File: src/rtl/dout_pwm_array.sv
// dout_pwm_array: per-channel PWM timers with shadowed {high,low} times and direct output writes.
// Optional pulse-count limit enabled by defining DOUT_PULSE_CNT_EN.
module dout_pwm_array #(
    parameter int NUM_CH = 4,
    parameter int CNT_W  = 16,
    localparam int CH_W  = (NUM_CH > 1) ? $clog2(NUM_CH) : 1
) (
    input  logic               sysclk,
    input  logic               reset,
    input  logic               ctrl_wen,
    input  logic [CH_W-1:0]    ctrl_ch,
    input  logic [2*CNT_W-1:0] ctrl_wdata,
    input  logic [CH_W-1:0]    rd_ch,
    output logic [2*CNT_W-1:0] rd_data,
    input  logic               dout_wen,
    input  logic [NUM_CH-1:0]  dout_mask,
    input  logic [NUM_CH-1:0]  dout_val,
`ifdef DOUT_PULSE_CNT_EN
    input  logic               cnt_wen,
    input  logic [15:0]        cnt_wdata,
    output logic [NUM_CH-1:0]  done,
`endif
    output logic [NUM_CH-1:0]  dout,
    output logic [NUM_CH-1:0]  pending
);

    logic [NUM_CH-1:0][2*CNT_W-1:0] act_q, act_d, sh_q, sh_d;
    logic [NUM_CH-1:0][CNT_W-1:0]   cnt_q, cnt_d;
    logic [NUM_CH-1:0]              dout_q, dout_d, pend_q, pend_d;
`ifdef DOUT_PULSE_CNT_EN
    logic [NUM_CH-1:0][15:0]        lim_q, lim_d, pc_q, pc_d;
    logic [NUM_CH-1:0]              done_q, done_d;
    logic                           cw;
`endif
    logic [CNT_W-1:0]               t;
    logic                           frz, idle, tick, bnd, wr, dw;

    always_comb begin
        act_d  = act_q;
        sh_d   = sh_q;
        cnt_d  = cnt_q;
        dout_d = dout_q;
        pend_d = pend_q;
`ifdef DOUT_PULSE_CNT_EN
        lim_d  = lim_q;
        pc_d   = pc_q;
        done_d = done_q;
        cw     = 1'b0;
`endif
        t    = '0;
        frz  = 1'b0;
        idle = 1'b0;
        tick = 1'b0;
        bnd  = 1'b0;
        wr   = 1'b0;
        dw   = 1'b0;
        for (int i = 0; i < NUM_CH; i++) begin
            t = dout_q[i] ? act_q[i][2*CNT_W-1:CNT_W] : act_q[i][CNT_W-1:0];
`ifdef DOUT_PULSE_CNT_EN
            frz = done_q[i];
            cw  = cnt_wen && ctrl_ch == CH_W'(i);
`endif
            idle = t == '0 || frz;
            tick = !idle && cnt_q[i] == t - CNT_W'(1);
            bnd  = idle || (tick && !dout_q[i]);
            wr   = ctrl_wen && ctrl_ch == CH_W'(i);
            dw   = dout_wen && dout_mask[i];
            cnt_d[i]  = (idle || tick) ? '0 : cnt_q[i] + CNT_W'(1);
            dout_d[i] = dout_q[i] ^ tick;
            if (dw) begin
                dout_d[i] = dout_val[i];
                cnt_d[i]  = '0;
            end
            if ((dw || bnd) && pend_q[i]) begin
                act_d[i]  = sh_q[i];
                pend_d[i] = 1'b0;
            end
            // a write alongside a direct output write bypasses the shadow
            if (wr) begin
                sh_d[i]   = ctrl_wdata;
                pend_d[i] = !dw;
                if (dw)
                    act_d[i] = ctrl_wdata;
            end
`ifdef DOUT_PULSE_CNT_EN
            if (tick && dout_q[i] && lim_q[i] != '0) begin
                pc_d[i]   = pc_q[i] + 16'd1;
                done_d[i] = pc_d[i] == lim_q[i];
            end
            if (dw || cw) begin
                pc_d[i]   = '0;
                done_d[i] = 1'b0;
            end
            if (cw)
                lim_d[i] = cnt_wdata;
`endif
        end
    end

    always_comb begin
        rd_data = '0;
        for (int i = 0; i < NUM_CH; i++)
            if (rd_ch == CH_W'(i))
                rd_data = act_q[i];
    end

    always_ff @(posedge sysclk) begin
        if (reset) begin
            act_q  <= '0;
            sh_q   <= '0;
            cnt_q  <= '0;
            dout_q <= '0;
            pend_q <= '0;
`ifdef DOUT_PULSE_CNT_EN
            lim_q  <= '0;
            pc_q   <= '0;
            done_q <= '0;
`endif
        end else begin
            act_q  <= act_d;
            sh_q   <= sh_d;
            cnt_q  <= cnt_d;
            dout_q <= dout_d;
            pend_q <= pend_d;
`ifdef DOUT_PULSE_CNT_EN
            lim_q  <= lim_d;
            pc_q   <= pc_d;
            done_q <= done_d;
`endif
        end
    end

    assign dout    = dout_q;
    assign pending = pend_q;
`ifdef DOUT_PULSE_CNT_EN
    assign done    = done_q;
`endif

endmodule

File: config.mk
export PLATFORM = ihp-sg13g2
export DESIGN_NAME = dout_pwm_array
export DESIGN_NICKNAME = d
export VERILOG_FILES = /design/src/rtl/dout_pwm_array.sv
export SDC_FILE = /design/constraint.sdc
export NUM_CORES = 1
export LEC_CHECK = 0
export BUFFER_PORTS_ARGS = -buffer_cell sg13g2_buf_2
export CORE_MARGIN = 30
export CORE_UTILIZATION = 62
export CTS_CLUSTER_SIZE = 5
export DETAILED_ROUTE_END_ITERATION = 10
export GPL_ROUTABILITY_DRIVEN = 0
export PLACE_DENSITY = 0.82
export SYNTH_ARGS = -nofsm -noshare
export SYNTH_HDL_FRONTEND = slang
export SYNTH_SLANG_ARGS = --single-unit
File: constraint.sdc
create_clock -name sysclk -period 2 [get_ports sysclk]
set_input_delay 0.3 -clock sysclk [delete_from_list [all_inputs] [get_ports sysclk]]
set_output_delay 0.3 -clock sysclk [all_outputs]
set_load 0.005 [all_outputs]
# Word level (Yosys, flattened, before mapping)
# Index checks and enable logic that the tools add are counted.
word_totals:
  out_inout_bits: 40
  ff_bits: 328
  word_cells: 129
  in_bits: 48
op_classes:
  n_bitwise: 4
  mux: 32
  n_reduce_logical: 58
  n_eq_ne: 10
  n_addsub: 8
ops:
  columns: ["op", "count"]
  rows:
  - ["2-to-1 mux 32 bit", 16]
  - ["adder 16 x 1 -> 16 bit (second input constant)", 4]
  - ["equality test 16 bit", 4]
  - ["zero test 16 bit", 4]
  - ["2-to-1 mux 16 bit", 4]
  - ["subtractor 16 x 1 -> 16 bit (second input constant)", 4]
  - ["logical AND 1 bit", 20]
  - ["zero test 1 bit", 12]
  - ["logical OR 1 bit", 12]
  - ["2-to-1 mux 1 bit", 12]
  - ["OR reduction 3 bit", 4]
  - ["equality test 2 bit (second input constant)", 4]
  - ["nonzero test 2 bit", 4]
  - ["equality test 2 x 1 -> 1 bit (second input constant)", 2]
  - ["zero test 2 bit", 2]
  - ["XOR 1 bit", 4]

# Longest topological paths before layout
# Gate-level depths: netlist of run 1.
depth:
  ltp_word: 11
  mapped_depth: 15

# Worst setup path before layout of run 1
# No wires, ideal clock.
synth_path:
  path_kind: "flip-flop to flip-flop"
  start: "reg dout_q[3], in the netlist dout[3]"
  end: "reg act_q[104] in the netlist's numbering"
  setup_slack_ps: 110
  arrival_ps: 1768
  path_buffers: 4
  stages_incl_launch_ff: 14
  setup_time_ps: 122
  path_cell_list: "dfrbpq_1 -> buf_8 -> mux2_2 -> or2_1 -> buf_4 -> nor4_2 -> mux2_1 -> a21oi_1 -> nand4_1 -> o21ai_1 -> buf_8 -> buf_8 -> a21oi_1 -> a21oi_2"
synth_via:
  elab_chain_len: 11
  elab_cells_between_ends: 14
  cone_classes: "add/sub: 1; eq/ne: 1; mux: 4; reduce/logical: 8"
synth_rtl:
  columns: ["item", "line", "source"]
  rows:
  - ["start, declared", "29", "logic [NUM_CH-1:0] dout_q, dout_d, pend_q, pend_d;"]
  - ["start signal, assigned", "123", "dout_q <= dout_d;"]
  - ["2-to-1 mux 16 bit", "58", "t = dout_q[i] ? act_q[i][2*CNT_W-1:CNT_W] : act_q[i][CNT_W-1:0];"]
  - ["subtractor 16 x 1 -> 16 bit / zero test 16 bit (equally long branches)", "64, 63", null]
  - ["equality test 16 bit / zero test 1 bit (equally long branches)", "64", "tick = !idle && cnt_q[i] == t - CNT_W'(1);"]
  - ["logical AND 1 bit", "64", null]
  - ["logical AND 1 bit", "65", "bnd = idle || (tick && !dout_q[i]);"]
  - ["logical OR 1 bit (*)", "65", null]
  - ["logical OR 1 bit (*)", "74", "if ((dw || bnd) && pend_q[i]) begin"]
  - ["logical AND 1 bit (*)", "74", null]
  - ["2-to-1 mux 32 bit (*)", "74", null]
  - ["2-to-1 mux 32 bit", "82", "if (dw)"]
  - ["2-to-1 mux 32 bit (*)", "79", "if (wr) begin"]
  - ["end signal, assigned", "120", "act_q <= act_d;"]
  - ["end, declared", "27", "logic [NUM_CH-1:0][2*CNT_W-1:0] act_q, act_d, sh_q, sh_d;"]
# Mark *: on every way between the ends. The rest lies on a longest branch, timed or not.
# A chain may end at the register's enable or synchronous reset.

# Worst setup path in the final report of run 1
layout_path:
  start: "reg dout_q[3], in the netlist dout[3]"
  end: "reg act_q[105] in the netlist's numbering"
# Same word-level chain as after synthesis.

==> summary.md, run 1 <==
| Metric | Value |
|---|---|
| Register area share after synthesis | `between 40% and 50%` |
| Cells after Synth | `around 2300` |
| Sum of negative setup slack | `-18.73 ns` |
| CP max-delay cell | `dfrbpq_2` |
| Area leader, netlist | `dfrbpq_1` |
| Clk pwr share | `a little under half` |
| Core ar. | `58500 sq um` |
| P&R area growth vs syn | `27.8%` |
| GRT Total Usage | `14.6%` |
| ANT cells | `0` |
| Post-synthesis compound-gate area fraction | `around 15%` |
| Measured slew at the worst slew-check pin | `0.444 ns` |
| Register area | `approximately 16000 sq um` |
| Mapped Area | `36400 sq um` |
| Total Routed Length | `roughly 110000 um` |
| Pin count of the biggest net entering global routing | `17` |
| Worst-path maximum fanout | `8` |
| FF+latch count, synth | `328` |
| Worst Hold Path EP | `pending[2]$_SDFFE_PP0P_` |
| WP data required | `2.27 ns` |
| Flop2flop setup slack | `-0.36 ns` |
| Max VDD drop | `about 7.6 mV` |
| Clock buffer count from CTS | `83` |
| Initial DRC count | `approximately 2600` |
| P_leak | `~1200 nW` |
| Pins over their fanout limit | `1` |
| Worst EP arrival | `approximately 2.6 ns` |
| Post-route ant nets | `0` |
| Antenna violations before repair | `0` |
| CTS Sinks | `between 300 and 400` |
| H-tree depth | `4` |
| Via count | `between 20000 and 25000` |
| Pwr Density | `roughly 450 nW/um^2` |
| Die area | `~91000 sq um` |
| Mux cell area share after synthesis | `approximately 7.5%` |
| Slew margin rel. | `about 82%` |
| Tapcell count | `0` |
| Largest stage delay on the critical path | `0.26 ns` |
| CP Capture Type | `register` |
| Synth Warn # | `1` |
| HPWL after DPL | `between 70000 and 80000 um` |
| Sw Ratio | `19.0%` |
| # setup viols final | `between 100 and 150` |
| Clock latency on the worst-skew pair | `approximately 0.41 ns` |
| Metal4 routed WL | `between 15000 and 20000 um` |
| Main flop type after synthesis | `dfrbpq_1` |
| Area share of and/or/nand/nor cells after synthesis | `approximately a fifth` |
| Wire per inst | `~38 um` |
| Worst Slack Setup Final | `-0.364 ns` |
| Seq pwr share | `roughly 44%` |
| P_int | `between 0.015 and 0.02 W` |
| R2R Path Start | `dout[3]$_SDFF_PP0_` |
| Root Driver | `buf_8` |
| FF-to-FF End | `act_q[105]$_SDFF_PP0_` |
| Metal2 WL | `48200 um` |
| Layout Skew | `0.00859 ns` |
| Detail Route Metal3 WL | `roughly 43000 um` |
| Die width | `between 300 and 400 um` |
| Failing checks | `max-fanout violations, negative setup slack` |
| Hold Crit Class | `in2reg` |
| Initial Util | `62.2%` |
| Post-synth cell types | `37` |
| Worst-path clk slew | `approximately 0.020 ns` |
| Worst Reg-to-Reg Cells | `15` |
| Outcome | `complete, but fails checks` |
| Share of cells above drive strength 1 | `between 10% and 20%` |
| First-pass GRT wire length | `152000 um` |
| Drt pass-1 iters | `5` |
| Minimum clock period | `2.36 ns` |
| Final Util | `between 70 and 80%` |
| Fill cells | `approximately 2000` |
| Via-to-Cell Ratio | `7.24` |
| Drc violations | `0` |
| Setup WS pre-CTS | `-0.228 ns` |
| Hold Path Stages | `2` |
| Final Hold Fails | `0` |
| Port bufs | `87` |
| Power, Total | `0.0209 W` |
| Top post-synthesis cells by area | `dfrbpq_1 44%, nand2_1 7.0%, a21oi_1 5.0%` |
| Hold bufs inserted after CTS | `0` |
| Multi-input logic area | `17800 sq um` |
| Max-slew violation count | `0` |
| Mean Syn Cell Area | `16.0 sq um` |
| Max-Cap Viols | `0` |
| Most numerous cell in the Yosys netlist | `nand2_1` |
| Rows | `64` |
| Synth cell count leaders | `352 x nand2_1, 328 x dfrbpq_1, 202 x buf_1` |
| Global route overflow | `0` |
| IO Count | `roughly 90` |
| Post-synth top area share | `44.1%` |
| Net Sw Power | `around 0.004 W` |
| CTS tree | `built` |
| Largest family of logic cells by synthesized area | `simple AND/OR/NAND/NOR gates` |
| Xor-xnor portion of the synthesized cell area | `between 4 and 5%` |
| CP Class | `reg2reg` |
| Min-delay src | `dout_mask[2]` |
| Crit share post-route | `118%` |
| Setup crit start kind | `register` |
| RSZ-0062 raised after global routing | `yes` |
| Clock Path Buffers | `3` |
| Final Net Count | `2951` |
| CP cell instances | `buf_8 > nor2b_1 > a22oi_1 > nor4_2 > buf_2 > nand4_1 > nand3b_1 > nand4_1 > buf_1 > o21ai_1 > buf_8 > buf_16 > buf_16 > nand2b_1 > a21oi_2` |
| Share of power burned in combinational logic | `a little under a tenth` |
| Die height | `between 300 and 400 um` |
| F_max | `0.423 GHz` |
| Vias in the first global route | `between 15000 and 20000` |
layout make-up:
type / instances / area share (%)
multi-input cells: 1619 / 38.2
flip-flops and latches: 328 / 34.5
repair buffers: 509 / 12.4
clock buffers: 97 / 9.40
tie cells: 328 / 5.11
inverters: 34 / 0.398
clock inverters: 1 / 0.0156
metrics by stage:
stage / std cells / hold slack (ns) / cell area [sq um]
after floorplan: 2606 / 0.278 / 38800
after global placement: 2746 / 0.287 / 39800
after detailed placement: 2746 / 0.291 / 39800
after CTS: 2880 / 0.0319 / 45100
after global routing: 2916 / 0.0218 / 46600
final: 2916 / 0.0646 / 46600
logic make-up (layout without fill, tap and decap cells):
family,Yosys count,count (layout)
muxes,115,115
DFF,328,328
buffers and inverters,331,641
and+or+nand+nor,844,844
xor gates and xnor gates,116,116
other,1,328
AOI/OAI and AO/OA,544,544
state kept, by name (all words and copies together), names as in the netlist:
signal,flops
cnt_q,64
sh_q,128
pending,4
dout,4
act_q,128
routing by layer:
metal	vias up	part of all wire (%)	track usage, %
Metal5	-	0.92	0.203
Metal4	110	18	4.20
Metal3	2097	38	20.4
Metal2	9824	43	35.6
Metal1	9086	-	-
worst max-delay path by stage:
| stage | slack, ns | endpoint | from | cells after the start |
|---|---|---|---|---|
| after floorplan | 0.11 | act_q[104]$_SDFF_PP0_ | dout[3]$_SDFF_PP0_ | 13 |
| after global placement | -0.08 | act_q[106]$_SDFF_PP0_ | dout[3]$_SDFF_PP0_ | 13 |
| after detailed placement | -0.23 | act_q[106]$_SDFF_PP0_ | dout[3]$_SDFF_PP0_ | 12 |
| after CTS | -0.06 | act_q[127]$_SDFF_PP0_ | dout[3]$_SDFF_PP0_ | 13 |
| after global routing | -0.43 | act_q[105]$_SDFF_PP0_ | dout[3]$_SDFF_PP0_ | 16 |
| final | -0.36 | act_q[105]$_SDFF_PP0_ | dout[3]$_SDFF_PP0_ | 15 |
timing repair:
action / CTS / global route
setup buffers: 36 / 44
endpoints found under the setup margin: 156 / 185
resized for setup: 89 / 141
pin swaps: 50 / 130
critical path: cells and delay by family, from the launching register on:
family          cells  cell delay (ns)
simple gates        6             0.81
buf+inv             6             0.70
compound gates      3             0.45
flops               1             0.26
layout by cell type, fill, tap and decap left out, types with 12 or more instances in the layout:
master,synthesis,routed
or2_1,16,15
nor2b_1,21,19
and2_1,20,20
a21oi_2,29,59
nand2b_1,47,44
nor2_2,31,48
buf_1,202,291
tiehi,1,328
nand3_1,38,38
a21oi_1,199,169
xnor2_1,77,77
buf_2,36,129
a21o_1,41,41
buf_16,4,116
nand2_1,352,350
and3_1,12,12
o21ai_1,159,159
nor4_2,6,16
nor3_1,79,58
a22oi_1,76,76
dfrbpq_1,328,321
mux4_1,32,32
a221oi_1,40,40
mux2_1,82,77
nor3_2,1,22
buf_8,17,63
nor4_1,45,35
xor2_1,39,39
nand4_1,20,20
inv_1,34,34
nor2_1,124,107
power groups by stage:
stage / clock, W / sequential, W / combinational (W)
after floorplan: 0 / 0.00924 / 0.00114
after global placement: 0 / 0.00930 / 0.00145
after detailed placement: 0 / 0.00930 / 0.00151
after CTS: 0.00964 / 0.00925 / 0.00163
after global routing: 0.00995 / 0.00927 / 0.00205
final: 0.00973 / 0.00926 / 0.00196
Power figures use the tool's default switching activity.
==> run 2: changes to the inputs <==
--- a/config.mk
+++ b/config.mk
@@ -8,3 +8,2 @@
 export BUFFER_PORTS_ARGS = -buffer_cell sg13g2_buf_2
-export CORE_MARGIN = 30
 export CORE_UTILIZATION = 62
==> constraint.sdc (replaced) <==
create_clock -name sysclk -period 2 [get_ports sysclk]
set_input_delay 0.2 -clock sysclk [delete_from_list [all_inputs] [get_ports sysclk]]
set_output_delay 0.2 -clock sysclk [all_outputs]
set_load 0.005 [all_outputs]
==> run 2 against run 1 <==
Design area increased by 0.79%. The flow still finishes with violations (max-fanout violations, negative setup slack). Core utilization up 1.9 points. Clock skew up 0.030 ns. Critical path depth stayed put. Clock power rose by 1%. Highest routed layer unchanged. Wire length increased by 5.6%.
==> summary.md, run 2 (synthesized netlist as in run 1, its figures left out) <==
| Metric | Value |
|---|---|
| RSZ-0062 raised after global routing | `yes` |
| Max-slew violation count | `0 (unchanged)` |
| F_max | `0.411 GHz (-2.9%)` |
| First-pass GRT wire length | `153000 um (+0.32%)` |
| Via-to-Cell Ratio | `7.60 (+4.9%)` |
| Detail Route Metal3 WL | `43500 um (+2.3%)` |
| Clock latency on the worst-skew pair | `0.43 ns (+0.02 ns)` |
| Port bufs | `87 (unchanged)` |
| Commonest non-fill, non-tap cells in the layout | `348 x nand2_1, 328 x tiehi, 324 x dfrbpq_1` |
| GR Layer Usage Metal4 | `5.15% (+0.95 points)` |
| Slew margin rel. | `82.0% (-0.27 points)` |
| Setup crit start kind | `register` |
| Worst-path maximum fanout | `6 (-2)` |
| Top delay family on crit path | `simple AND/OR/NAND/NOR gates` |
| Commonest non-fill, non-tap cell in the layout | `nand2_1` |
| Pwr Density | `450 nW/um^2 (about the same)` |
| FF-to-FF End | `act_q[59]$_SDFF_PP0_` |
| Hold Crit Class | `in2reg` |
| P_int | `0.0170 W (about the same)` |
| Vias in the first global route | `19100 (+0.85%)` |
| Via count | `22300 (+5.5%)` |
| Layout Skew | `0.0381 ns (+0.0295 ns)` |
| Worst EP arrival | `2.70 ns (+0.06 ns)` |
| Pin count of the biggest net entering global routing | `17 (unchanged)` |
| Share of cells above drive strength 1 | `17.4% (+0.87 points)` |
| Worst-path clk slew | `0.03 ns (about the same)` |
| CP max-delay cell | `dfrbpq_2` |
| Placed cell count | `2750 (+0.15%)` |
| Core ar. | `57600 sq um (-1.6%)` |
| Die area | `77000 sq um (-16%)` |
| ANT cells | `0 (unchanged)` |
| Largest stage delay on the critical path | `0.26 ns (about the same)` |
| CTS tree | `built` |
| Tapcell count | `0 (unchanged)` |
| Hold Path Stages | `2 (unchanged)` |
| Clock buffer count from CTS | `83 (unchanged)` |
| Clk pwr share | `46.6% (about the same)` |
| CP cell instances | `buf_8 > buf_8 > mux2_1 > xnor2_1 > and3_1 > mux2_1 > a22oi_1 > mux2_1 > or4_1 > buf_8 > buf_16 > buf_16 > buf_8 > a221oi_1 > nor3_1` |
| H-tree depth | `4 (unchanged)` |
| GRT Total Usage | `17.6% (+3.0 points)` |
| Metal4 routed WL | `24900 um (+25%)` |
| Initial DRC count | `2989 (+15%)` |
| Sw Ratio | `19.5% (+0.51 points)` |
| HPWL after DPL | `71200 um (-2.5%)` |
| Net Sw Power | `0.00412 W (+3.4%)` |
| CP Buf/Inv Count | `6 (unchanged)` |
| P_leak | `1140 nW (-5.0%)` |
| Most used cell, CP | `buf_8` |
| Non-Filler Instances | `2931 (+0.51%)` |
| Final Hold Fails | `0 (unchanged)` |
| Rows | `63 (-1.6%)` |
| CP Capture Type | `register` |
| Total Routed Length | `118000 um (+5.6%)` |
| Metal2 global-route usage | `44.2% (+8.6 points)` |
| Worst Hold Path EP | `sh_q[11]$_SDFFE_PP0P_` |
| Flop2flop setup slack | `-0.43 ns (-0.07 ns)` |
| Measured slew at the worst slew-check pin | `0.451 ns (+0.00682 ns)` |
| Metal2 WL | `48800 um (+1.3%)` |
| CTS Sinks | `328 (unchanged)` |
| WP data required | `2.27 ns (about the same)` |
| CP Class | `reg2reg` |
| Failing checks | `max-fanout violations, negative setup slack` |
| Grt Metal3 use | `23.7% (+3.3 points)` |
| Min-delay src | `reset` |
| Wire per inst | `40.2 um (+5.0%)` |
| Drc violations | `0 (unchanged)` |
| # setup viols final | `173 (+33%)` |
| Worst Reg-to-Reg Cells | `15 (unchanged)` |
| Die height | `277 um (-8.3%)` |
| Antenna violations before repair | `0 (unchanged)` |
| Drt pass-1 iters | `5 (unchanged)` |
| Max-Cap Viols | `0 (unchanged)` |
| Root Driver | `buf_8` |
| R2R Path Start | `dout[1]$_SDFF_PP0_` |
| Hold slack | `0.0425 ns (-0.0221 ns)` |
| Pins over their fanout limit | `1 (unchanged)` |
| Worst Slack Setup Final | `-0.434 ns (-0.0702 ns)` |
| Initial Util | `63.2% (+0.99 points)` |
| Clock Path Buffers | `3 (unchanged)` |
| Top flop regs | `act_q x128, sh_q x128, cnt_q x64` |
| Seq pwr share | `43.9% (-0.3 points)` |
| Final Net Count | `2966 (+0.51%)` |
| Crit share post-route | `122% (+3.5 points)` |
| Minimum clock period | `2.43 ns (+0.0702 ns)` |
| Final Util | `81.5% (+1.9 points)` |
| Most Used Layer, Global Route | `Metal2` |
| P&R area growth vs syn | `28.8%` |
| Max VDD drop | `13.9 mV (+83%)` |
| Outcome | `complete, but fails checks` |
| Post-route ant nets | `0 (unchanged)` |
| IO Count | `88 (unchanged)` |
| Global route overflow | `0 (unchanged)` |
| Die width | `277 um (-8.3%)` |
| Worst setup startpoint | `dout[1]$_SDFF_PP0_` |
| Share of power burned in combinational logic | `9.5% (+0.2 points)` |
## run 2: power groups by stage
stage	clock network, W	logic [W]	registers [W]
final	0.00983	0.00200	0.00927
after global routing	0.0101	0.00209	0.00927
after floorplan	0	0.00114	0.00924
after global placement	0	0.00141	0.00930
after detailed placement	0	0.00145	0.00930
after CTS	0.00964	0.00160	0.00925
## run 2: what timing repair did
item / 4_1_cts / 5_1_grt
hold buffers: 3 / 0
resized for setup: 125 / 157
cloned: 0 / 0
pin swaps: 65 / 148
hold endpoints to repair: 3 / 0
setup buffers: 41 / 44
endpoints found under the setup margin: 166 / 198
## run 2: metal layers
layer	share of wire, %	up-vias
Metal1	-	9132
Metal2	41	10300
Metal3	37	2782
Metal4	21	109
Metal5	0.59	-
## run 2: final cells by class
type,instances,area [sq um]
Multi-Input combinational cell,1619,17900
Sequential cell,328,16100
Fill cell,1805,10700
Timing Repair Buffer,524,6000
Clock buffer,97,4380
Tie cell,328,2380
Inverter,34,185
Clock inverter,1,7.26
## run 2: worst max-delay path by stage
stage               cells after the start  slack [ns]                    end
floorplan                              13        0.11  act_q[104]$_SDFF_PP0_
detailed placement                     13       -0.20   act_q[55]$_SDFF_PP0_
global route                           15       -0.50   act_q[59]$_SDFF_PP0_
CTS                                    14       -0.07   act_q[55]$_SDFF_PP0_
global placement                       13       -0.10   act_q[16]$_SDFF_PP0_
finish                                 15       -0.43   act_q[59]$_SDFF_PP0_
## run 2: stage by stage
stage / power, W / setup slack, ns / setup TNS (ns) / instance area, sq um
floorplan: 0.0104 / 0.110 / 0 / 38800
finish: 0.0211 / -0.434 / -30.31 / 46900
global route: 0.0214 / -0.497 / -41.08 / 46900
global placement: 0.0107 / -0.100 / -2.56 / 39800
CTS: 0.0205 / -0.0721 / -1.15 / 45500
detailed placement: 0.0108 / -0.201 / -10.38 / 39800
